<file path="src/rtl/lucky_ring_pkg.sv">
// Shared helpers for the lucky ring puzzle: adjacency rule and solved check.
package lucky_ring_pkg;

  // Upper bound on ring size for the flattened board used by identity_board.
  localparam int MAX_CELLS = 64;
  localparam int MAX_IDX_W = 6;
  localparam int FLAT_W    = MAX_CELLS * MAX_IDX_W;

  // Adjacency between two cell indices. Plain integer compares, so a
  // neighbour across the N-1/0 seam only counts when wrap is enabled.
  function automatic bit is_adjacent(
    input int f,
    input int t,
    input int n,
    input bit wrap,
    input bit chord
  );
    bit adj;
    adj = 1'b0;
    if ((f == t + 1) || (t == f + 1)) begin
      adj = 1'b1;
    end
    if (wrap && (((f == n - 1) && (t == 0)) || ((f == 0) && (t == n - 1)))) begin
      adj = 1'b1;
    end
    if (chord && (((f == 0) && (t == n / 2)) || ((f == n / 2) && (t == 0)))) begin
      adj = 1'b1;
    end
    return adj;
  endfunction

  // True when every one of the first n cells holds its own index.
  // Cells are packed MAX_IDX_W bits apiece, cell 0 in the low slot.
  function automatic bit identity_board(
    input logic [FLAT_W-1:0] flat,
    input int                n
  );
    bit ok;
    ok = 1'b1;
    for (int i = 0; i < MAX_CELLS; i++) begin
      if (i < n) begin
        if (flat[i*MAX_IDX_W +: MAX_IDX_W] != MAX_IDX_W'(i)) begin
          ok = 1'b0;
        end
      end
    end
    return ok;
  endfunction

endpackage

</file>
<file path="src/rtl/lucky_ring_puzzle_adj.sv">
// Move validity: destination must be the blank and the two cells adjacent.
module lucky_ring_puzzle_adj
  import lucky_ring_pkg::*;
#(
  parameter int N     = 8,
  parameter int WRAP  = 0,
  parameter int CHORD = 1,
  localparam int W    = $clog2(N)
) (
  input  logic [W-1:0] i_freg,
  input  logic [W-1:0] i_treg,
  input  logic [W-1:0] i_blank,
  output logic         o_valid
);

  logic w_to_blank;
  logic w_adjacent;

  // Board contents are never consulted; only indices and the blank pointer.
  always_comb begin
    w_to_blank = (i_treg == i_blank);
    w_adjacent = is_adjacent(32'(i_freg), 32'(i_treg), N, (WRAP != 0), (CHORD != 0));
    o_valid    = w_to_blank && w_adjacent;
  end

endmodule

</file>
<file path="src/rtl/lucky_ring_puzzle.sv">
// N-cell sliding-tile ring. Tile 0 is the blank; a move slides the tile at
// `from` into the blank at `to`. Requests are latched one edge and applied
// on the next, so each request sees the board left by the previous edge.
module lucky_ring_puzzle
  import lucky_ring_pkg::*;
#(
  parameter int N     = 8,
  parameter int WRAP  = 0,
  parameter int CHORD = 1,
  parameter int CW    = 8,
  localparam int W    = $clog2(N)
) (
  input  logic          clock,
  input  logic          reset,
  input  logic [W-1:0]  from,
  input  logic [W-1:0]  to,
  output logic [W-1:0]  blank,
  output logic [CW-1:0] moves,
  output logic          applied,
  output logic          solved,
  output logic          permutation
);

  logic [W-1:0]  r_board [N];
  logic [W-1:0]  r_freg;
  logic [W-1:0]  r_treg;
  logic [W-1:0]  r_blank;
  logic [CW-1:0] r_moves;
  logic          r_applied;

  logic              w_valid;
  logic              w_perm;
  logic [FLAT_W-1:0] w_flat;

  lucky_ring_puzzle_adj #(
    .N     (N),
    .WRAP  (WRAP),
    .CHORD (CHORD)
  ) u_adj (
    .i_freg  (r_freg),
    .i_treg  (r_treg),
    .i_blank (r_blank),
    .o_valid (w_valid)
  );

  // Request latch: sampled every edge, cleared by reset.
  always_ff @(posedge clock) begin
    if (reset) begin
      r_freg <= '0;
      r_treg <= '0;
    end else begin
      r_freg <= from;
      r_treg <= to;
    end
  end

  // Board storage: reset to identity, otherwise slide one tile into the blank.
  always_ff @(posedge clock) begin
    if (reset) begin
      for (int i = 0; i < N; i++) begin
        r_board[i] <= W'(i);
      end
    end else if (w_valid) begin
      r_board[r_treg] <= r_board[r_freg];
      r_board[r_freg] <= '0;
    end
  end

  // Blank pointer follows the vacated cell so it always indexes the 0 tile.
  always_ff @(posedge clock) begin
    if (reset) begin
      r_blank <= '0;
    end else if (w_valid) begin
      r_blank <= r_freg;
    end
  end

  // Saturating move counter and one-cycle applied pulse.
  always_ff @(posedge clock) begin
    if (reset) begin
      r_moves   <= '0;
      r_applied <= 1'b0;
    end else begin
      r_applied <= w_valid;
      if (w_valid && (r_moves != {CW{1'b1}})) begin
        r_moves <= r_moves + 1'b1;
      end
    end
  end

  // Pack the board into the fixed-width slot layout the solved check expects.
  always_comb begin
    w_flat = '0;
    for (int i = 0; i < N; i++) begin
      w_flat[i*MAX_IDX_W +: MAX_IDX_W] = MAX_IDX_W'(r_board[i]);
    end
  end

  // Permutation check: no two cells may hold the same tile.
  always_comb begin
    w_perm = 1'b1;
    for (int i = 0; i < N; i++) begin
      for (int j = i + 1; j < N; j++) begin
        if (r_board[i] == r_board[j]) begin
          w_perm = 1'b0;
        end
      end
    end
  end

  // Output drive.
  always_comb begin
    blank       = r_blank;
    moves       = r_moves;
    applied     = r_applied;
    solved      = identity_board(w_flat, N);
    permutation = w_perm;
  end

endmodule

</file>
<file path="config.mk">
export PLATFORM = asap7
export DESIGN_NAME = lucky_ring_puzzle
export DESIGN_NICKNAME = d
export VERILOG_FILES = /design/src/rtl/lucky_ring_pkg.sv /design/src/rtl/lucky_ring_puzzle_adj.sv /design/src/rtl/lucky_ring_puzzle.sv
export SDC_FILE = /design/constraint.sdc
export NUM_CORES = 1
export LEC_CHECK = 0
export BUFFER_PORTS_ARGS = -buffer_cell BUFx2_ASAP7_75t_R
export CAP_MARGIN = 20
export CORE_ASPECT_RATIO = 0.8
export CORE_MARGIN = 1
export CORE_UTILIZATION = 35
export CORNER = WC
export CTS_BUF_LIST = BUFx8_ASAP7_75t_R
export DETAILED_ROUTE_END_ITERATION = 8
export SLEW_MARGIN = 20
export SYNTH_ARGS = -nofsm -noshare
export SYNTH_HDL_FRONTEND = slang
export SYNTH_HIERARCHICAL = 1
export SYNTH_MINIMUM_KEEP_SIZE = 0
export SYNTH_SLANG_ARGS = --single-unit
</file>
<file path="constraint.sdc">
# times in ps, capacitances in fF
create_clock -name clock -period 537 [get_ports clock]
set_input_delay 107.4 -clock clock [delete_from_list [all_inputs] [get_ports clock]]
set_output_delay 107.4 -clock clock [all_outputs]
set_load 5 [all_outputs]
</file>
; ---- Word-level counts from Yosys, hierarchy flattened
; Memory sizes are Yosys's and may differ from the RTL's. A register that Yosys moved wholly into a read port is not among the register bits.
; Cells that the tools add are included.
[word_totals]
ff_bits = 18
mem_bits_rw = 24
output_inout_bits = 14
word_cells = 111
n_memories = 1
[mem_list]
columns = name, depth, width, read_ports, rd_clocked_by_memory_dff, write_ports, line
row1 = r_board, 8, 3, 9, 1, 8, lucky_ring_puzzle.sv:24  ; logic [W-1:0] r_board [N];
[op_classes]
addsub = 3
eq_ne = 41
mux = 50
n_reduce_logical = 11
[ops]
columns = operator, n
row1 = 3-bit equality test, 29
row2 = 4-bit by 32-bit equality test with 1-bit output, 2
row3 = 1-bit two-way mux, 45
row4 = 3-bit two-way mux, 5
row5 = 3-bit inequality test (second input constant), 4
row6 = 3-bit by 1-bit adder with 4-bit output (second input constant), 2
row7 = 8-bit by 1-bit adder with 8-bit output (second input constant), 1
row8 = 8-bit inequality test (second input constant), 1
row9 = 3-bit equality test (second input constant), 2
row10 = 3-bit logical NOT, 2
row11 = 3-bit by 2-bit inequality test with 1-bit output (second input constant), 2
row12 = 6-bit nonzero test, 1
row13 = 3-bit OR reduction, 2
row14 = 1-bit logical AND, 4
row15 = 3-bit by 1-bit inequality test with 1-bit output (second input constant), 1
row16 = 1-bit logical OR, 2

; ---- Depth between registers and ports, before layout
; Gate-level depths: netlist (run 1).
; An unclocked memory read counts as a cell.
[logic_depth]
depth_word = 30
mapped_depth = 12

; ---- Modules after synthesis
; Netlist (run 1), hierarchy kept.
[modules_own_cells]
columns = module, n_inst, cells_each, area_each_um2
row1 = lucky_ring_puzzle, 1, 423, 53.669
row2 = lucky_ring_puzzle_adj, 1, 20, 2.143

; ---- Least setup slack after synthesis (run 1)
; Ideal clock, no wire load.
[synth_path]
path_kind = register -> register
start = reg r_treg[2]
end = mem r_board[2][1] in the netlist's numbering
arrival_time_ps = 553.6
t_required_ps = 529.1
path_slack_ps = -24.5
stages_incl_launch_ff = 13
path_buffers = 2
cell_sequence = DFFHQNx1 > BUFx2 > INVx1 > XNOR2x1 > NOR3x1 > OA211x2 > OA31x2 > NAND2x2 > INVx2 > AND4x2 > OR3x1 > OA211x2 > BUFx6f
[synth_rtl]
columns = element, line
row1 = "start, declared", lucky_ring_puzzle.sv:26  ; logic [W-1:0] r_treg;
row2 = "start signal, assigned", lucky_ring_puzzle.sv:53  ; r_treg <= to;
row3 = "end, declared", lucky_ring_puzzle.sv:24

==> results of run 1 <==
-- critical path, cell delays in order, from the launching register on --
cell and delay, ps:
DFFHQNx2 123, BUFx2 55, XOR2x2 50, OR3x1 23, AND5x1 63, AND4x1 47
BUFx3 37
-- sequential cells by signal, indices dropped and copies added, names as in the netlist --
| signal | count |
|---|---|
| r_treg | 3 |
| moves | 8 |
| r_freg | 3 |
| r_board | 24 |
| blank | 3 |
| applied | 1 |
-- cells by family (layout without fill, tap and decap cells) --
family	Yosys count	in the layout	share of synthesized area
and+or+nand+nor	155	155	0.268
buffers and inverters	105	136	0.149
xor gates and xnor gates	91	91	0.262
AOI/OAI and AO/OA	50	50	0.102
DFF	42	42	0.219
-- per-stage QoR --
stage / area (sq um) / TNS [ps] / worst slack [ps]
after detailed placement: 57.8 / 0 / 6.34
final: 59.9 / -54.3 / -38.5
after CTS: 59.8 / -57.2 / -39.2
after global placement: 57.8 / 0 / 8.66
after floorplan: 55.9 / 0 / 0.242
after global routing: 59.9 / -76.6 / -51.1
-- cell usage after synthesis, drive strengths merged --
library cell / instances
XNOR2: 7
DFFHQN: 42
OR2: 3
AND3: 23
AND5: 6
NOR2: 4
AND2: 11
BUF: 54
INV: 51
OR4: 12
XOR2: 84
AOI21: 1
OR3: 54
OA31: 1
NAND3: 1
AND4: 15
NAND2: 18
OA21: 15
OA211: 32
AO21: 1
NOR3: 8
-- layout make-up --
type	count	area share
Inverter	51	0.0411
Clock buffer	6	0.0175
Tap cell	82	0.0399
Multi-Input combinational cell	296	0.589
Timing Repair Buffer	77	0.103
Clock inverter	2	0.00170
Sequential cell	42	0.207
-- power by group through the flow --
| stage | Clock (W) | Combinational, W | Sequential [W] |
|---|---|---|---|
| 3_5_place_dp | 0 | 0.0000440 | 0.0000814 |
| 3_3_place_gp | 0 | 0.0000439 | 0.0000814 |
| 2_1_floorplan | 0 | 0.0000401 | 0.0000798 |
| 6_report | 0.0000539 | 0.0000454 | 0.0000789 |
| 5_1_grt | 0.0000571 | 0.0000471 | 0.0000790 |
| 4_1_cts | 0.0000550 | 0.0000452 | 0.0000788 |
-- per-layer routing --
layer / vias to the layer above / routed length (um)
M4: 26 / 121
M1: 1522 / -
M5: 0 / 21
M3: 263 / 530
M2: 2027 / 493
M6: 0 / 0
M7: - / 0
-- what timing repair did --
item / in CTS / in global routing
endpoints found under the setup margin: 2 / 2
pin swaps: 10 / 2
setup buffers: 8 / 1
hold endpoints to repair: 0 / 0
resized for setup: 13 / 4
-- worst max path at each step --
stage / from / endpoint / slack [ps] / depth (start not counted)
floorplan: r_treg[0] / r_board[0][0] / 0.2 / 10
CTS: r_board[5][0] / permutation / -39 / 6
global placement: r_board[2][0] / permutation / 9 / 7
detailed placement: r_board[2][0] / permutation / 6 / 7
global route: r_board[5][0] / permutation / -51 / 6
finish: r_board[1][2] / permutation / -39 / 6
==> impl_metrics.ini, run 1 <==
[status]
status = finished with violations
failed_checks = setup timing

[placed_design]
dp.cells = 540
place_congestion = 0.576
port_buffers = 21
hpwl_um = 868

[grt]
grt_pass1_wl_um = 1790
m4_usage = 0.0200
grt.overflow.total = 0
m3_usage = 0.118
grt_usage = 0.0652
use_m2 = 0.168
grt_max_degree = 26
grt_pass1_vias = 3333
top_usage_layer = M2

[yosys]
synth_area_leaders = XOR2x2 (24%), DFFHQNx1 (22%), OR3x1 (8.3%)
syn_area_sq_um = 55.8
ys_ff_latch = 42
synth_cells = 443
synth_top_area_share = 0.241
synth.distinct_cells = 33
yosys_warnings = 33
avgSynthCellArea_sq_um = 0.126
ys_seq_area_frac = 0.219
yosysTopAreaCell = XOR2x2
synth_nets = 451

[hold_path]
hold_depth = 2
hp-class = input port to flip-flop
whs_endpoint = r_freg[1]
min_from = from[1]

[cells_and_area]
layout_commonest_cell = XOR2x2
post-route-util = 0.385
nets = 481
syn2layout_area_growth_pct = 7.31
drive_gt1_frac = 0.553
final_cell_mix = XOR2x2 (84), BUFx2 (65), OR3x1 (53)
instances_no_fill = 556
multiInputGateArea_sq_um = 35.3
fillers = 761
seq_area_sq_um = 12.4
diodes = 0

[floorplanning]
die_w_um = 16.1
ios = 22
die_area_sq_um = 214
row_count = 41
initial_core_util = 0.359
die_h_um = 13.3
coreArea_sq_um = 155

[setup_path]
cp_max_fo = 7
worstReg2RegStart = r_treg[2]
rr_endpoint = moves[4]
crit_type = flip-flop to output port
startpoint_type = flip-flop
end_kind = output port
reg2reg_depth = 10
cp_data_required_time_ps = 430
rrSetupSlack_ps = 21
crit_arrival_ps = 468

[clock_tree]
clk_pin_slew_ps = 24
cts-root-buf = BUFx8
cts_tree = done
cts_buffer_depth = 2
insertion_delay_ps = 69
cts_max_level = 2
ctsHoldBuffers = 0
numCtsBuffers = 5
cts_sinks = 42

[timing]
hold_violations = 0
period_needed_ps = 576
fmax_mhz = 1740
hold_ws_ps = 67.3
worst_slack_ps = -38.5
slew_viol_final = 0
fin_skew_ps = 3.66
timing.max_slew.rel_slack = 0.456
finalCritPeriodShare = 1.07
tightest_slew_ps = 174
setup_viol = 2
rsz0062_at_grt = true

[power_and_ir_drop]
p_sw_w = 0.0000480
internal-power_w = 0.000129
ir_drop_v = 0.00101
p_comb_frac = 0.255
p_per_area_nw_per_um2 = 2970
swShare = 0.270
p_leak_nw = 947
pwr-share-seq = 0.443
clkPwrFrac = 0.303
total_power_w = 0.000178

[routing]
antenna_left = 0
drt-pass1-iter-count = 4
drtIter0Drc = 171
avgViaCountPerCell = 6.90
wire_per_inst_um = 2.10
wl_um = 1170
vias = 3838
drc_errors = 0

[flow_run]
maxCapViolCount = 0
No activity file was read; power rests on OpenSTA's default activity.
==> run 2, diff against run 1 <==
--- a/config.mk
+++ b/config.mk
@@ -8,7 +8,7 @@
 export BUFFER_PORTS_ARGS = -buffer_cell BUFx2_ASAP7_75t_R
 export CAP_MARGIN = 20
 export CORE_ASPECT_RATIO = 0.8
-export CORE_MARGIN = 1
+export CORE_MARGIN = 3
 export CORE_UTILIZATION = 35
 export CORNER = WC
 export CTS_BUF_LIST = BUFx8_ASAP7_75t_R
@@ -16,6 +16,4 @@
 export SLEW_MARGIN = 20
 export SYNTH_ARGS = -nofsm -noshare
 export SYNTH_HDL_FRONTEND = slang
-export SYNTH_HIERARCHICAL = 1
-export SYNTH_MINIMUM_KEEP_SIZE = 0
 export SYNTH_SLANG_ARGS = --single-unit
==> constraint.sdc (replaced) <==
# times in ps, capacitances in fF
create_clock -name clock -period 640 [get_ports clock]
set_input_delay 128 -clock clock [delete_from_list [all_inputs] [get_ports clock]]
set_output_delay 128 -clock clock [all_outputs]
set_load 5 [all_outputs]
==> impl_metrics.ini, run 2 <==
[grt]
grt_max_degree = 26
grt_usage = 0.0427
grt_pass1_wl_um = 1960
grt_pass1_vias = 3625
grt.overflow.total = 0

[setup_path]
end_kind = output port
worstPathCellList = BUFx2 -> XNOR2x2 -> AO32x1 -> OR5x1 -> OR4x1 -> AOI211x1 -> BUFx3
reg2reg_depth = 6
crit_arrival_ps = 519
cp_data_required_time_ps = 512
rrSetupSlack_ps = 74
critPathSlowestCell = DFFHQNx2
worstReg2RegStart = r_treg[0]
cpPeakStageDelay_ps = 119
rr_endpoint = r_board[1][1]
crit_type = flip-flop to output port
startpoint_type = flip-flop
cp_max_fo = 7

[placed_design]
dp.cells = 527
port_buffers = 21
place_congestion = 0.571
dp_slack_ps = 41.7
hpwl_um = 987

[yosys]
synth_top_area_share = 0.247
ys_ff_latch = 42
synth_simple_gate_area_frac = 0.234
synth_ff_type = DFFHQNx1
yosys_warnings = 1
avgSynthCellArea_sq_um = 0.122
synth_comb_area_leader = XOR/XNOR gates
ys_top_cells_by_count = XNOR2x2 (86), BUFx2 (45), DFFHQNx1 (42)
syn_area_sq_um = 55.9
synth_nets = 465
yosys.area_share.adder = 0
synth.most_common_cell = XNOR2x2
synth.distinct_cells = 29
synth_xor_xnor_area_share = 0.250
async_reset_ff_frac = 0
yosysTopAreaCell = XNOR2x2
synth_cells = 457
synth_compound_area_frac = 0.166
ys_seq_area_frac = 0.219
synth_area_leaders = XNOR2x2 (25%), DFFHQNx1 (22%), OA211x2 (7.9%)

[cells_and_area]
multiInputGateArea_sq_um = 36.3
fillers = 758
drive_gt1_frac = 0.520
post-route-util = 0.393
diodes = 0
syn2layout_area_growth_pct = 6.86
nets = 476
seq_area_sq_um = 12.3
top_register = r_board
largest_reg_flops = 24
final_cell_mix = XNOR2x2 (86), BUFx2 (57), INVx1 (40)
layout_commonest_cell = XNOR2x2
instances_no_fill = 549

[clock_tree]
cts_sinks = 42
cts_max_level = 2
numCtsBuffers = 5
insertion_delay_ps = 69
ctsHoldBuffers = 0
clk_pin_slew_ps = 25
cts_tree = done
cts_buffer_depth = 2
cts-root-buf = BUFx8

[timing]
worst_slack_ps = -7.17
period_needed_ps = 647
slew_viol_final = 0
fin_skew_ps = 3.54
tightest_slew_ps = 221
setup_viol = 1
rsz0062_at_grt = true
fmax_mhz = 1550
finalCritPeriodShare = 1.01
hold_violations = 0
timing.max_slew.rel_slack = 0.309

[routing]
drtIter0Drc = 116
vias = 4145
antenna_left = 0
wl_um = 1290
avgViaCountPerCell = 7.55
drc_errors = 0
wire_per_inst_um = 2.34
drt-pass1-iter-count = 4

[floorplanning]
die_w_um = 20.1
coreArea_sq_um = 152
ios = 22
die_area_sq_um = 348
die_h_um = 17.3
row_count = 40
initial_core_util = 0.368

[power_and_ir_drop]
pwr-share-seq = 0.423
p_comb_frac = 0.293
p_sw_w = 0.0000464
swShare = 0.290
clkPwrFrac = 0.284
p_per_area_nw_per_um2 = 2680
ir_drop_v = 0.00111
p_leak_nw = 902
internal-power_w = 0.000113

[hold_path]
hp-class = flip-flop to flip-flop
hold_depth = 1
min_from = moves[7]
whs_endpoint = moves[7]

[flow_run]
maxCapViolCount = 0

[status]
status = finished with violations
failed_checks = setup timing
run 2: metal layers:
layer | wire [um] | up-vias | global-route usage | part of all wire
M1 | - | 1570 | - | -
M2 | 525 | 2267 | 0.103 | 0.41
M7 | 0 | - | 0 | 0
M4 | 119 | 38 | 0.0107 | 0.093
M5 | 26 | 0 | 0.00649 | 0.020
M6 | 0 | 0 | 0 | 0
M3 | 615 | 270 | 0.0853 | 0.48
run 2: area by class of cell:
| class | count | area share |
|---|---|---|
| Clock buffer | 6 | 0.0176 |
| Clock inverter | 2 | 0.00171 |
| Inverter | 41 | 0.0305 |
| Multi-Input combinational cell | 305 | 0.608 |
| Sequential cell | 42 | 0.206 |
| Tap cell | 80 | 0.0390 |
| Timing Repair Buffer | 73 | 0.0973 |
run 2: how the worst max path moves through the flow:
stage | startpoint | to | slack [ps] | cells past startpoint
finish | r_board[2][1] | permutation | -7 | 7
global route | r_board[4][1] | permutation | -20 | 7
CTS | r_board[4][2] | permutation | -5 | 7
detailed placement | r_board[2][1] | permutation | 42 | 7
global placement | r_board[2][1] | permutation | 47 | 7
floorplan | r_board[4][2] | permutation | 61 | 7
run 2: cells by family after synthesis:
| logic type | Yosys count |
|---|---|
| buf+inv | 110 |
| xor+xnor | 87 |
| compound gates | 81 |
| simple gates | 137 |
| flops | 42 |
run 2: critical path, delay by kind of cell (launching register included):
kind	cells	cell delay [ps]
DFF	1	119
buffers and inverters	2	89
AOI/OAI and AO/OA	2	69
xor gates and xnor gates	1	41
and+or+nand+nor	2	130
run 2: what timing repair did:
item	CTS	global route
pin swaps	5	0
setup endpoints to repair	2	2
gates cloned	0	0
resized for setup	12	2
setup buffers	14	0
run 2: power groups by stage:
| stage | clock network, W | registers [W] | logic [W] |
|---|---|---|---|
| 2_1_floorplan | 0 | 0.0000678 | 0.0000430 |
| 3_3_place_gp | 0 | 0.0000700 | 0.0000455 |
| 3_5_place_dp | 0 | 0.0000700 | 0.0000457 |
| 4_1_cts | 0.0000461 | 0.0000678 | 0.0000471 |
| 5_1_grt | 0.0000474 | 0.0000681 | 0.0000489 |
| 6_report | 0.0000455 | 0.0000678 | 0.0000470 |
run 2: metrics by stage:
| stage | hold slack [ps] | cell area, sq um | power [W] | setup TNS, ps |
|---|---|---|---|---|
| finish | 84.7 | 59.8 | 0.000160 | -7.17 |
| global route | 86.4 | 59.8 | 0.000164 | -20.3 |
| CTS | 86.2 | 59.7 | 0.000161 | -5.17 |
| detailed placement | 85.8 | 57.2 | 0.000116 | 0 |
| global placement | 84.8 | 57.2 | 0.000116 | 0 |
| floorplan | 80.8 | 55.9 | 0.000111 | 0 |
